==> src/rtl/fetch_queue_unit.sv <==
// Instruction fetch stage: direct-mapped I-cache, static JAL/predicted-branch redirect,
// decoupled instruction queue to decode. Optional cache via `FETCH_ICACHE_EN (absent => every fetch misses).
module fetch_queue_unit #(
    parameter int          ICACHE_LINES = 128,
    parameter int          IQ_DEPTH     = 8,
    parameter int          BP_TAG_BITS  = 8,
    parameter logic [31:0] RESET_PC     = 32'h0
) (
    input  logic                   clk,
    input  logic                   rst,
    input  logic                   rdy,
    output logic                   out_mem_ce,
    output logic [31:0]            out_mem_pc,
    input  logic                   in_mem_ce,
    input  logic [31:0]            in_mem_instr,
    output logic [BP_TAG_BITS-1:0] out_bp_tag,
    input  logic                   in_bp_jump_ce,
    output logic                   out_dec_valid,
    input  logic                   in_dec_ready,
    output logic [31:0]            out_dec_instr,
    output logic [31:0]            out_dec_pc,
    output logic                   out_dec_jump_ce,
    input  logic                   in_rob_misbranch,
    input  logic [31:0]            in_rob_newpc
);

    localparam int IDX = $clog2(ICACHE_LINES);
    localparam int QW  = $clog2(IQ_DEPTH);
    localparam int CW  = QW + 1;
    localparam logic [CW-1:0] DEPTH_C = CW'(IQ_DEPTH);

    typedef enum logic [1:0] {IDLE, WAIT_MEM, DRAIN} state_t;

    state_t          state_q, state_d;
    logic [31:0]     pc_q, pc_d;
    logic            out_mem_ce_q, out_mem_ce_d;
    logic [31:0]     out_mem_pc_q, out_mem_pc_d;
    logic [QW-1:0]   head_q, head_d, tail_q, tail_d;
    logic [CW-1:0]   count_q, count_d;

    logic [31:0]     iq_instr [IQ_DEPTH];
    logic [31:0]     iq_pc    [IQ_DEPTH];
    logic            iq_jump  [IQ_DEPTH];

    logic            hit;
    logic [31:0]     cache_data;
    logic [31:0]     fetch_instr;
    logic            is_jal, is_br, push_jump, push, pop;
    logic [31:0]     imm_j, imm_b, npc;
    logic [CW-1:0]   count_after_pop;

`ifdef FETCH_ICACHE_EN
    logic [ICACHE_LINES-1:0] valid_q;
    logic [29-IDX:0]         tag_mem  [ICACHE_LINES];
    logic [31:0]             data_mem [ICACHE_LINES];
    logic                    fill_en;

    // Fill always targets the requested address; pc may have been redirected during DRAIN.
    assign fill_en    = rdy && in_mem_ce && (state_q == WAIT_MEM || state_q == DRAIN);
    assign hit        = valid_q[pc_q[IDX+1:2]] && (tag_mem[pc_q[IDX+1:2]] == pc_q[31:IDX+2]);
    assign cache_data = data_mem[pc_q[IDX+1:2]];

    always_ff @(posedge clk) begin
        if (rst) begin
            valid_q <= '0;
        end else if (fill_en) begin
            valid_q[out_mem_pc_q[IDX+1:2]] <= 1'b1;
        end
    end

    always_ff @(posedge clk) begin
        if (!rst && fill_en) begin
            tag_mem[out_mem_pc_q[IDX+1:2]]  <= out_mem_pc_q[31:IDX+2];
            data_mem[out_mem_pc_q[IDX+1:2]] <= in_mem_instr;
        end
    end
`else
    assign hit        = 1'b0;
    assign cache_data = 32'h0;
`endif

    assign fetch_instr = (state_q == IDLE) ? cache_data : in_mem_instr;
    assign is_jal      = (fetch_instr[6:0] == 7'b1101111);
    assign is_br       = (fetch_instr[6:0] == 7'b1100011);
    assign push_jump   = is_br && in_bp_jump_ce;
    assign imm_j = {{11{fetch_instr[31]}}, fetch_instr[31], fetch_instr[19:12],
                    fetch_instr[20], fetch_instr[30:21], 1'b0};
    assign imm_b = {{19{fetch_instr[31]}}, fetch_instr[31], fetch_instr[7],
                    fetch_instr[30:25], fetch_instr[11:8], 1'b0};
    assign npc   = is_jal ? pc_q + imm_j : (push_jump ? pc_q + imm_b : pc_q + 32'd4);

    assign out_dec_valid   = (count_q != '0);
    assign pop             = out_dec_valid && in_dec_ready;
    assign count_after_pop = count_q - CW'(pop);

    always_comb begin
        state_d      = state_q;
        pc_d         = pc_q;
        out_mem_ce_d = 1'b0;
        out_mem_pc_d = out_mem_pc_q;
        head_d       = head_q;
        tail_d       = tail_q;
        count_d      = count_q;
        push         = 1'b0;
        if (in_rob_misbranch) begin
            pc_d    = in_rob_newpc;
            head_d  = '0;
            tail_d  = '0;
            count_d = '0;
            case (state_q)
                WAIT_MEM: state_d = in_mem_ce ? IDLE : DRAIN;
                DRAIN:    state_d = in_mem_ce ? IDLE : DRAIN;
                default:  state_d = IDLE;
            endcase
        end else begin
            case (state_q)
                IDLE: begin
                    // A miss reserves its IQ slot here, so the response can always push.
                    if (count_after_pop < DEPTH_C) begin
                        if (hit) begin
                            push = 1'b1;
                            pc_d = npc;
                        end else begin
                            out_mem_ce_d = 1'b1;
                            out_mem_pc_d = pc_q;
                            state_d      = WAIT_MEM;
                        end
                    end
                end
                WAIT_MEM: begin
                    if (in_mem_ce) begin
                        push    = 1'b1;
                        pc_d    = npc;
                        state_d = IDLE;
                    end
                end
                DRAIN: begin
                    if (in_mem_ce) state_d = IDLE;
                end
                default: state_d = IDLE;
            endcase
            head_d  = head_q + QW'(pop);
            tail_d  = tail_q + QW'(push);
            count_d = count_q + CW'(push) - CW'(pop);
        end
    end

    always_ff @(posedge clk) begin
        if (rst) begin
            state_q      <= IDLE;
            pc_q         <= RESET_PC;
            out_mem_ce_q <= 1'b0;
            out_mem_pc_q <= 32'h0;
            head_q       <= '0;
            tail_q       <= '0;
            count_q      <= '0;
        end else if (rdy) begin
            state_q      <= state_d;
            pc_q         <= pc_d;
            out_mem_ce_q <= out_mem_ce_d;
            out_mem_pc_q <= out_mem_pc_d;
            head_q       <= head_d;
            tail_q       <= tail_d;
            count_q      <= count_d;
        end
    end

    always_ff @(posedge clk) begin
        if (!rst && rdy && push) begin
            iq_instr[tail_q] <= fetch_instr;
            iq_pc[tail_q]    <= pc_q;
            iq_jump[tail_q]  <= push_jump;
        end
    end

    assign out_mem_ce      = out_mem_ce_q && rdy;
    assign out_mem_pc      = out_mem_pc_q;
    assign out_bp_tag      = pc_q[BP_TAG_BITS+1:2];
    assign out_dec_instr   = iq_instr[head_q];
    assign out_dec_pc      = iq_pc[head_q];
    assign out_dec_jump_ce = iq_jump[head_q];

endmodule

==> config.mk <==
export PLATFORM = asap7
export DESIGN_NAME = fetch_queue_unit
export DESIGN_NICKNAME = d
export VERILOG_FILES = /design/src/rtl/fetch_queue_unit.sv
export SDC_FILE = /design/constraint.sdc
export NUM_CORES = 1
export LEC_CHECK = 0
export BUFFER_PORTS_ARGS = -buffer_cell BUFx2_ASAP7_75t_R
export CORE_ASPECT_RATIO = 1.2
export CORE_MARGIN = 1.2
export CORE_UTILIZATION = 38
export CORNER = BC
export CTS_CLUSTER_SIZE = 30
export DETAILED_ROUTE_END_ITERATION = 10
export SLEW_MARGIN = 20
export SYNTH_ARGS = -nofsm -noshare
export SYNTH_HDL_FRONTEND = slang
export SYNTH_SLANG_ARGS = --single-unit
export TNS_END_PERCENT = 5
==> constraint.sdc <==
# times in ps, capacitances in fF
create_clock -name clk -period 660 [get_ports clk]
set_clock_uncertainty 15 [all_clocks]
set_input_delay 99 -clock clk [delete_from_list [all_inputs] [get_ports clk]]
set_output_delay 99 -clock clk [all_outputs]
set_load 1 [all_outputs]
# Word level (Yosys, flattened, before mapping)
# Memory sizes are Yosys's and may differ from the RTL's. A register that Yosys moved wholly into a read port is not among the register bits.
# Cells that the tools add are included.
# op_classes
eq_ne	6
n_reduce_logical	14
n_mux	30
add_sub_neg	8
bitwise	1
magnitude_cmp	1
# op_table
operator	n
$mux W32	6
$add A32 B32 Y32	2
$add A32 B3 Y32 const B	1
$mux W3	8
$eq A7 B7 Y1 const B	2
$mux W2	5
$mux W1	9
$sub A4 B1 Y4	2
$add A3 B1 Y3	2
$reduce_and A3 Y1	2
$logic_and A1 B1 Y1	5
$add A4 B1 Y4	1
$lt A4 B4 Y1 const B	1
$mux W4	1
$pmux W2 S2	1
$reduce_and A4 Y1	1
$reduce_bool A2 Y1	2
$reduce_bool A4 Y1	1
$ne A3 B1 Y1 const B	1
$ne A3 B2 Y1 const B	1
$eq A2 B1 Y1 const B	1
$eq A2 B2 Y1 const B	1
$logic_not A2 Y1	1
$reduce_or A2 Y1	1
other kinds (2)	2
# word_totals
memories	3
register_bits	77
elab_cells	70
out_inout_bits	107
inputBits	71
ram_bits	520
# mem_list
name	depth	word_bits	rd	rd_ports_with_merged_regs	wr	line	source
iq_instr	8	32	1	1	1	41	logic [31:0] iq_instr [IQ_DEPTH];
iq_pc	8	32	1	1	1	42	logic [31:0] iq_pc [IQ_DEPTH];
iq_jump	8	1	1	1	1	43	logic iq_jump [IQ_DEPTH];

# Depth between registers and ports, before layout
# Gate-level depths: netlist (run 1).
# logic_depth
ltp_word	9
depth_mapped	19
mapped_depth_nobuf	13

# Least setup slack after synthesis (run 1)
# Ideal clock, no wire load.
# synth_path
kind	reg-to-reg
from	register state_q[1]
to	register pc_q[15]
path_buffers	6
path_stages_with_launch	20
setup_slack_ps	172.6
t_required_ps	632.0
period_less_slack_ps	487.4
setup_ps	13.0
arrival_time_ps	459.3
cell_sequence	DFFHQNx1 BUFx2 NAND2x1 BUFx2 BUFx2 BUFx2 BUFx2 BUFx2 AND2x2 INVx1 FAx1 AO22x1 OA31x2 NAND2x1 AO22x1 OA211x2 AO221x1 OR4x1 AND5x1 AOI211x1
# synth_via
elab_chain_cells	9
elab_cells_between_ends	15
cone_classes	add/sub: 2; eq/ne: 3; mux: 6; reduce/logical: 4
# synth_lines
element	line	source
start, declared	34	state_t state_q, state_d;
start signal, assigned	158	state_q <= state_d;
parallel branches: the longest is 9 deep, another holds $add A32 B32 Y32	n/a	
end signal, assigned	159	pc_q <= pc_d;
end, declared	35	logic [31:0] pc_q, pc_d;
# Parallel ways; which one is timed is not known. The select of a mux whose other input is x is not followed.
# A chain may end at the register's enable or synchronous reset.

==> results of run 1 <==
==> registers in the layout, summed over array words and instances, names as in the netlist, named ones only <==
register      cells
iq_jump           8
iq_instr        256
head_q            3
iq_pc           256
out_mem_pc       32
count_q           4
pc_q             32
out_mem_ce_q      1
state_q           2
tail_q            3
==> through the flow <==
stage                     hold slack [ps]  power [uW]  std cells  area (um^2)  utilization (%)
after global placement              20.70        2083       4263        498.0            38.29
final                               18.14        3148       4338        518.5            39.87
after floorplan                     19.70        1967       4070        498.0                -
after CTS                           9.300        3162       4323        513.9            39.51
after detailed placement            21.09        2083       4265        498.7            38.34
after global routing                12.56        3220       4338        518.5            39.87
==> how the worst min path moves through the flow <==
stage	to	slack, ps	cells past startpoint
finish	pc_q[0]	18	2
floorplan	iq_pc[6][0]	20	1
global placement	iq_pc[6][24]	21	1
global route	pc_q[0]	13	2
detailed placement	iq_pc[6][24]	21	1
CTS	pc_q[0]	9	2
==> power groups by stage <==
stage / sequential, uW / combinational (uW) / clock (uW)
2_1_floorplan: 1530 / 434 / 0
3_3_place_gp: 1550 / 529 / 0
3_5_place_dp: 1550 / 529 / 0
4_1_cts: 1510 / 530 / 1130
5_1_grt: 1510 / 553 / 1160
6_report: 1500 / 527 / 1120
==> logic make-up (layout without fill, tap and decap cells) <==
group,Yosys count,after routing,share of synthesized area (%)
simple gates,1147,1147,20.64
flops,600,600,35.13
fa+ha+maj,11,11,0.3337
buf+inv,694,596,8.399
compound gates,1526,1526,32.53
xor+xnor,92,92,2.966
==> metal layers <==
metal	track usage, %	vias to the layer above
M7	0	-
M6	0	0
M5	1.493	0
M4	2.922	198
M3	20.11	2018
M2	25.56	20530
M1	-	13650
==> final cells by class <==
class	count	area, um^2
clock buffers	45	13.08
inverters	308	13.53
well taps	366	10.67
fillers	6537	782.1
multi-input cells	2776	281.8
repair buffers	230	22.23
flip-flops and latches	600	175.0
clock inverters	13	2.202
==> placed cells by master (no fill, tap or decap), types with 5 or more instances in the layout <==
master / n
OR3x1: 122
BUFx24: 5
BUFx3: 20
AND5x1: 15
NAND3x1: 7
NAND2x1: 485
AO31x2: 6
XNOR2x2: 77
AND4x1: 31
AOI211x1: 14
OR4x1: 15
AO22x1: 19
MAJx2: 8
XOR2x2: 14
AOI22x1: 7
OA22x2: 7
BUFx2: 180
INVx1: 305
BUFx16f: 42
OA211x2: 290
BUFx12: 5
AOI21x1: 35
INVx3: 8
AO211x2: 9
BUFx6f: 16
OA31x2: 10
AND2x2: 110
OR5x1: 9
NOR2x1: 185
NAND2x2: 7
NOR3x1: 7
AO21x1: 480
AO32x1: 17
AO221x1: 17
DFFHQNx1: 597
OR2x2: 87
OA21x2: 507
AND3x1: 61
OAI21x1: 95
==> flow_summary.yaml, run 1 <==
synthesis:
  synth_top_area_share_pct: 35.13
  synth_nets: 4144
  synthDistinctLibCells: 42
  yosys_warnings: 1
  synthCells: 4070
  yosysSeqAreaShare_pct: 35.13
  syn_avg_cell_area_um2: 0.1224
  synth_top_cell_by_area: "DFFHQNx1"
  syn_area_um2: 498.0
  ys_ff_latch: 600
  yosysMostFrequentCell: "DFFHQNx1"
  async_flop_share_pct: 0
  synth_flop_cell: "DFFHQNx1"
  synth_area_leaders: "DFFHQNx1 (35%), OA21x2 (10%), NAND2x1 (8.6%)"
  synth_commonest_cells: "DFFHQNx1 (600), OA21x2 (507), NAND2x1 (492)"
worst_setup_path:
  reg2reg_slack_ps: 206
  r2r-start: "state_q[0]"
  end_kind: "primary output"
  crit_end: "out_dec_pc[12]"
  crit_required_ps: 546
  slowest_stage: "OA211x2"
  crit_path_cell_trace: "BUFx6f, OA211x2, OR3x1, OA21x2, BUFx2"
  critPathLaunchType: "flop"
  arrival_ps: 478
  slowest_delay_ps: 93
  path_delay_family: "compound AO/OA/AOI/OAI gates"
  critPathKind: "flop to primary output"
  path_max_fanout: 121
  r2r_cells: 13
  path_depth: 5
  path_buf_inv: 2
  regToRegEndpoint: "pc_q[29]"
timing:
  grt_setup_unrepaired: "false"
  clock.fmax_mhz: 1688
  finalCritPeriodShare_pct: 89.75
  slew_headroom_pct: -69.74
  hold_viol: 0
  maxSlewViolCount: 96
  finalSetupViolations: 0
  fin_ws_ps: 67.62
  tightestPinTransition_ps: 543.2
  fin_tns_setup_ps: 0
  fin_crit_ps: 592.4
die:
  ioPinCount: 178
  dieArea_mm2: 0.001491
  start_util_pct: 38.29
  die_w_um: 35.45
  core_mm2: 0.001301
  die_h_um: 42.06
  row_count: 146
cts:
  htreeDepth: 1
  insertion_delay_ps: 85
  cts_buffers: 31
  post-cts-setup-buffers: 0
  cts_root_buffer: "BUFx8"
  cts_tree: "built"
  path_clk_slew_ps: 16
  clkSinkCount: 600
  cts_buffer_depth: 3
  cts_resized: 0
  hold_buffers: 0
run:
  maxCapViolations: 0
hold_path:
  min_path_type: "primary input to flop"
  min_from: "in_rob_newpc[0]"
routing:
  wl_m2_um: 5538
  wl_m4_um: 1358
  dr.pass1.iters: 4
  drc: 0
  highest_layer: "M5"
  m3_wirelength_um: 6153
  drtIter0Drc: 718
  ant_nets: 0
  wl_um: 13330
  routedWlPerCell_um: 3.072
  vias: 36400
  vias_per_cell: 8.391
cells_and_area:
  antenna_cells: 0
  syn_to_final_growth_pct: 4.116
  nets: 4021
  drive_above_1_share_pct: 36.20
power:
  power_frac_comb_pct: 16.8
  power.internal_uw: 2338
  power_density_mw_per_mm2: 6070
  p_clk_share_pct: 35.5
  ir_worst_vdd_mv: 3.736
  swShare_pct: 25.70
  switchingPower_uw: 809.0
  leakage_uw: 0.3948
  seq_power_share_pct: 47.8
outcome:
  violations: "slew limit"
  status: "complete, but fails checks"
place:
  globalplace.congestion: 0.6217
  place_ws_ps: 215.3
  port_buffers: 177
  dpl.hpwl_um: 8515
grt:
  grt_overflow_total: 0
  grtUsageTotal_pct: 10.30
  grt_max_degree: 128
  grt_pass1_vias: 30940
  grt_first_pass_wirelength_um: 19250
No activity file was read; power rests on OpenSTA's default activity.
==> run 2, diff against run 1 <==
--- a/config.mk
+++ b/config.mk
@@ -6,6 +6,7 @@
 export NUM_CORES = 1
 export LEC_CHECK = 0
 export BUFFER_PORTS_ARGS = -buffer_cell BUFx2_ASAP7_75t_R
+export CAP_MARGIN = 20
 export CORE_ASPECT_RATIO = 1.2
 export CORE_MARGIN = 1.2
 export CORE_UTILIZATION = 38
==> constraint.sdc (replaced) <==
# times in ps, capacitances in fF
create_clock -name clk -period 746 [get_ports clk]
set_clock_uncertainty 15 [all_clocks]
set_input_delay 111.9 -clock clk [delete_from_list [all_inputs] [get_ports clk]]
set_output_delay 111.9 -clock clk [all_outputs]
set_load 1 [all_outputs]
==> run 2 against run 1 <==
The run now ends clean. Cell count down 0.18%. Sequential share of layout area up 0.25 points. Wire length down 0.53%. Global-route usage down 0.052 points. Clock power down 20%. Critical path depth up 1. First-iteration DRC count up 17%. Non-clock buffer count down 3. Critical endpoint is now out_dec_instr[13].
==> flow_summary.yaml, run 2 (synthesis gave the netlist of run 1 again) <==
place:
  dpl-instance-area_um2: 497.4
  port_buffers: 177
  globalplace.congestion: 0.6083
  dpl.hpwl_um: 8283
cells_and_area:
  stdcell_area_um2: 514.7
  final_core_util_pct: 39.57
  top_regs: "iq_instr x256, iq_pc x256"
  final_common_cell: "DFFHQNx1"
  antenna_cells: 0
  drive_above_1_share_pct: 36.07
  layout_common_cells: "DFFHQNx1 (597), OA21x2 (507), NAND2x1 (485), AO21x1 (480), INVx1 (305)"
  nets: 4018
  syn_to_final_growth_pct: 3.337
die:
  die_h_um: 42.06
  start_util_pct: 38.29
  die_w_um: 35.45
  ioPinCount: 178
  row_count: 146
  dieArea_mm2: 0.001491
  core_mm2: 0.001301
cts:
  path_clk_slew_ps: 15
  clkSinkCount: 600
  hold_buffers: 0
  cts_buffer_depth: 3
  insertion_delay_ps: 80
  htreeDepth: 1
  cts_buffers: 31
  cts_root_buffer: "BUFx8"
  cts_tree: "built"
  cts_resized: 0
  post-cts-setup-buffers: 0
worst_setup_path:
  reg2reg_slack_ps: 246
  slowest_stage: "DFFHQNx3"
  critPathKind: "flop to primary output"
  path_buf_inv: 3
  arrival_ps: 412
  path_delay_family: "buffers and inverters"
  crit_required_ps: 619
  end_kind: "primary output"
  slowest_delay_ps: 84
  path_max_fanout: 49
  critPathLaunchType: "flop"
  crit_path_cell_trace: "INVx3, BUFx6f, OA211x2, OR3x1, OA21x2, BUFx2"
power:
  leakage_uw: 0.3895
  ir_worst_vdd_mv: 3.087
  power_density_mw_per_mm2: 5236
routing:
  dr.pass1.iters: 4
  ant_nets: 0
  vias: 36420
  routedWlPerCell_um: 3.061
  drtIter0Drc: 839
  drc: 0
  wl_um: 13260
  vias_per_cell: 8.411
grt:
  grt_first_pass_wirelength_um: 19100
  grt_max_degree: 127
  grt_overflow_total: 0
  grt_pass1_vias: 30730
  grtUsageTotal_pct: 10.24
outcome:
  status: "complete, no violations"
timing:
  maxSlewViolCount: 0
  hold_viol: 0
  clock.fmax_mhz: 1855
  slew_headroom_pct: 24.42
  fin_crit_ps: 539.1
  finalSetupViolations: 0
  tightestPinTransition_ps: 241.9
  grt_setup_unrepaired: "false"
  fin_tns_setup_ps: 0
  finalCritPeriodShare_pct: 72.27
run:
  maxCapViolations: 0
hold_path:
  min_path_type: "flop to flop"
==> run 2: changes by cell type in the layout (fill, tap and decap cells not counted), sizes merged <==
cell / before / now
INV: 317 / 313
CKINVDC: 4 / 1
BUF: 275 / 274
==> run 2: final cells by class <==
cell class	count	area, um^2
clock inverter	6	0.8602
fill	6499	786.0
multi-input combinational	2776	281.8
sequential	600	175.0
timing repair buffer	227	20.83
tap	366	10.67
inverter	308	13.53
clock buffer	47	11.94
==> run 2: routing by layer <==
metal,vias up,GRT usage (%),routed length [um],part of all wire (%)
M1,13640,-,-,-
M2,20620,25.60,5519,42
M3,1996,20.47,6239,47
M4,158,2.288,1266,9.6
M5,4,1.307,229,1.7
M6,0,0,1,0.0075
M7,-,0,0,0
==> run 2: power breakdown <==
group	total [uW]	switching [uW]	leakage [uW]	internal, uW
logic	465	198	0.291	267
registers	1330	50.4	0.0867	1280
clock network	898	443	0.0122	454
==> run 2: final timing paths <==
kind                              startpoint                 to  cells after the start
worst max-delay path                    flop  out_dec_instr[13]                      6
worst max register to register    state_q[1]            pc_q[4]                     11
worst min-delay path            iq_pc[6][24]       iq_pc[6][24]                      1
worst min register to register  iq_pc[6][24]       iq_pc[6][24]                      1
==> run 2: worst reg2reg max path, stage by stage, from the launching register on <==
cell and delay, ps:
DFFHQNx1 56, NAND2x2 59, AND2x2 49, AND5x1 47
AND3x1 98, BUFx3 49, OR3x1 18, OA211x2 19
AO21x1 14, XNOR2x2 25, OA211x2 22, AOI211x1 11
==> run 2: per-stage QoR <==
| step | std cells | worst slack (ps) | power, uW | hold slack (ps) |
|---|---|---|---|---|
| after global routing | 4330 | 192.7 | 2756 | 22.98 |
| after floorplan | 4070 | 258.6 | 1741 | 19.70 |
| after global placement | 4262 | 271.0 | 1842 | 20.74 |
| final | 4330 | 206.9 | 2695 | 20.85 |
| after CTS | 4315 | 215.9 | 2708 | 21.06 |
| after detailed placement | 4262 | 264.8 | 1842 | 20.83 |
==> run 3, diff against run 2 <==
==> constraint.sdc (replaced) <==
# times in ps, capacitances in fF
create_clock -name clk -period 440 [get_ports clk]
set_clock_uncertainty 15 [all_clocks]
set_input_delay 66 -clock clk [delete_from_list [all_inputs] [get_ports clk]]
set_output_delay 66 -clock clk [all_outputs]
set_load 1 [all_outputs]
==> run 3 against run 2 <==
Clock power is 83% higher. Global-route usage is 0.38 points higher. Design area is 1.6% higher. Via count is 3.3% higher. Flip-flop and latch count stayed put. Hold slack worse by 12 ps. Cell count is 2.0% higher. Sequential share of layout area is 0.52 points lower.
==> flow_summary.yaml, run 3 (synthesis gave the netlist of run 1 again) <==
outcome:
  status: "complete, no violations"
power:
  ir_worst_vdd_mv: 3.645
  leakage_uw: 0.3958
  power_density_mw_per_mm2: 9006
timing:
  fin_tns_setup_ps: 0
  tightestPinTransition_ps: 193.3
  fin_crit_ps: 425.3
  final.hold.worst_slack_ps: 8.490
  grt_setup_unrepaired: "false"
  finalSetupViolations: 0
  finalCritPeriodShare_pct: 96.66
  maxSlewViolCount: 0
  clock.fmax_mhz: 2351
  slew_headroom_pct: 39.58
  hold_viol: 0
hold_path:
  min_path_type: "primary input to flop"
routing:
  wl_um: 13770
  drtIter0Drc: 833
  vias_per_cell: 8.518
  ant_nets: 0
  routedWlPerCell_um: 3.119
  dr.pass1.iters: 4
  drc: 0
  vias: 37620
worst_setup_path:
  slowest_stage: "DFFHQNx3"
  critPathLaunchType: "flop"
  path_max_fanout: 68
  slowest_delay_ps: 70
  crit_required_ps: 359
  crit_path_cell_trace: "BUFx6f, OA211x2, OR3x1, OA21x2, BUFx2"
  arrival_ps: 344
  critPathKind: "flop to primary output"
  end_kind: "primary output"
  reg2reg_slack_ps: 33
cells_and_area:
  antenna_cells: 0
  final_common_cell: "DFFHQNx1"
  layout_common_cells: "DFFHQNx1 (596), OA21x2 (507), NAND2x1 (485), AO21x1 (480), INVx1 (305)"
  top_regs: "iq_instr x256, iq_pc x256"
  drive_above_1_share_pct: 37.48
  fin_cells: 4416
  syn_to_final_growth_pct: 4.965
  nFillCells: 6573
  nets: 4100
  multi_input_area_um2: 281.9
  seq_area_um2: 175.0
place:
  placed_cells: 4350
  port_buffers: 177
  globalplace.congestion: 0.6197
  dpl.hpwl_um: 9145
grt:
  grt_first_pass_wirelength_um: 19750
  grt_pass1_vias: 31600
  grt_overflow_total: 0
  grt_max_degree: 112
  grtUsageTotal_pct: 10.63
die:
  die_h_um: 42.06
  start_util_pct: 38.29
  die_w_um: 35.45
  ioPinCount: 178
  core_mm2: 0.001301
  row_count: 146
  dieArea_mm2: 0.001491
cts:
  cts_buffer_depth: 3
  cts_buffers: 34
  clkSinkCount: 600
  path_clk_slew_ps: 15
  insertion_delay_ps: 76
  cts_tree: "built"
  htreeDepth: 2
  cts_root_buffer: "BUFx8"
run:
  maxCapViolations: 0
==> run 3: worst paths after layout <==
kind / end / cells after the start / startpoint
worst max-delay path: out_dec_pc[9] / 5 / flop
worst min-delay path: pc_q[12] / 4 / in_rob_newpc[12]
worst max register to register: pc_q[30] / 12 / state_q[1]
worst min register to register: iq_pc[6][0] / 1 / iq_pc[6][0]
==> run 3: metrics by stage <==
stage / cell area (um^2) / utilization, % / total power (uW) / setup WS [ps]
floorplan: 498.3 / - / 2952 / 0.7588
global placement: 506.8 / 38.97 / 3139 / 38.22
detailed placement: 506.8 / 38.97 / 3139 / 35.82
CTS: 522.3 / 40.16 / 4728 / 4.928
global route: 522.8 / 40.19 / 4813 / 10.90
finish: 522.8 / 40.19 / 4708 / 14.68
==> run 3: what timing repair did <==
| action | in CTS | in global routing |
|---|---|---|
| hold buffers | 4 | 0 |
| endpoints found under the setup margin | 22 | 4 |
| gates resized for setup | 2 | 0 |
| setup buffers | 0 | 1 |
| hold endpoints to repair | 4 | 0 |
| gates cloned | 0 | 0 |
==> run 3: metal layers <==
metal  GRT usage, %  share of wire (%)  vias to the layer above  routed length, um
M4            2.678                 10                      231               1386
M1                -                  -                    13810                  -
M2            25.99                 40                    21390               5572
M3            21.22                 47                     2189               6502
M5            1.658                2.2                        4                309
M7          0.04468                  0                        -                  0
M6                0             0.0073                        0                  1
==> run 3: worst max-delay path: cells and delay by family (launching register included) <==
| kind | cells | cell delay [ps] |
|---|---|---|
| buf+inv | 2 | 46 |
| simple gates | 1 | 21 |
| flops | 1 | 70 |
| compound gates | 2 | 68 |
==> run 3: power breakdown <==
group	switching [uW]	internal, uW
Combinational	359	461
Sequential	71.0	2170
Clock	802	841
==> run 3: cell type report <==
cell class                 instances  area share [%]
inverter                         308           2.594
sequential                       600           33.48
clock buffer                      49           2.460
tap                              366           2.042
multi-input combinational       2776           53.92
clock inverter                    11          0.4407
timing repair buffer             306           5.062
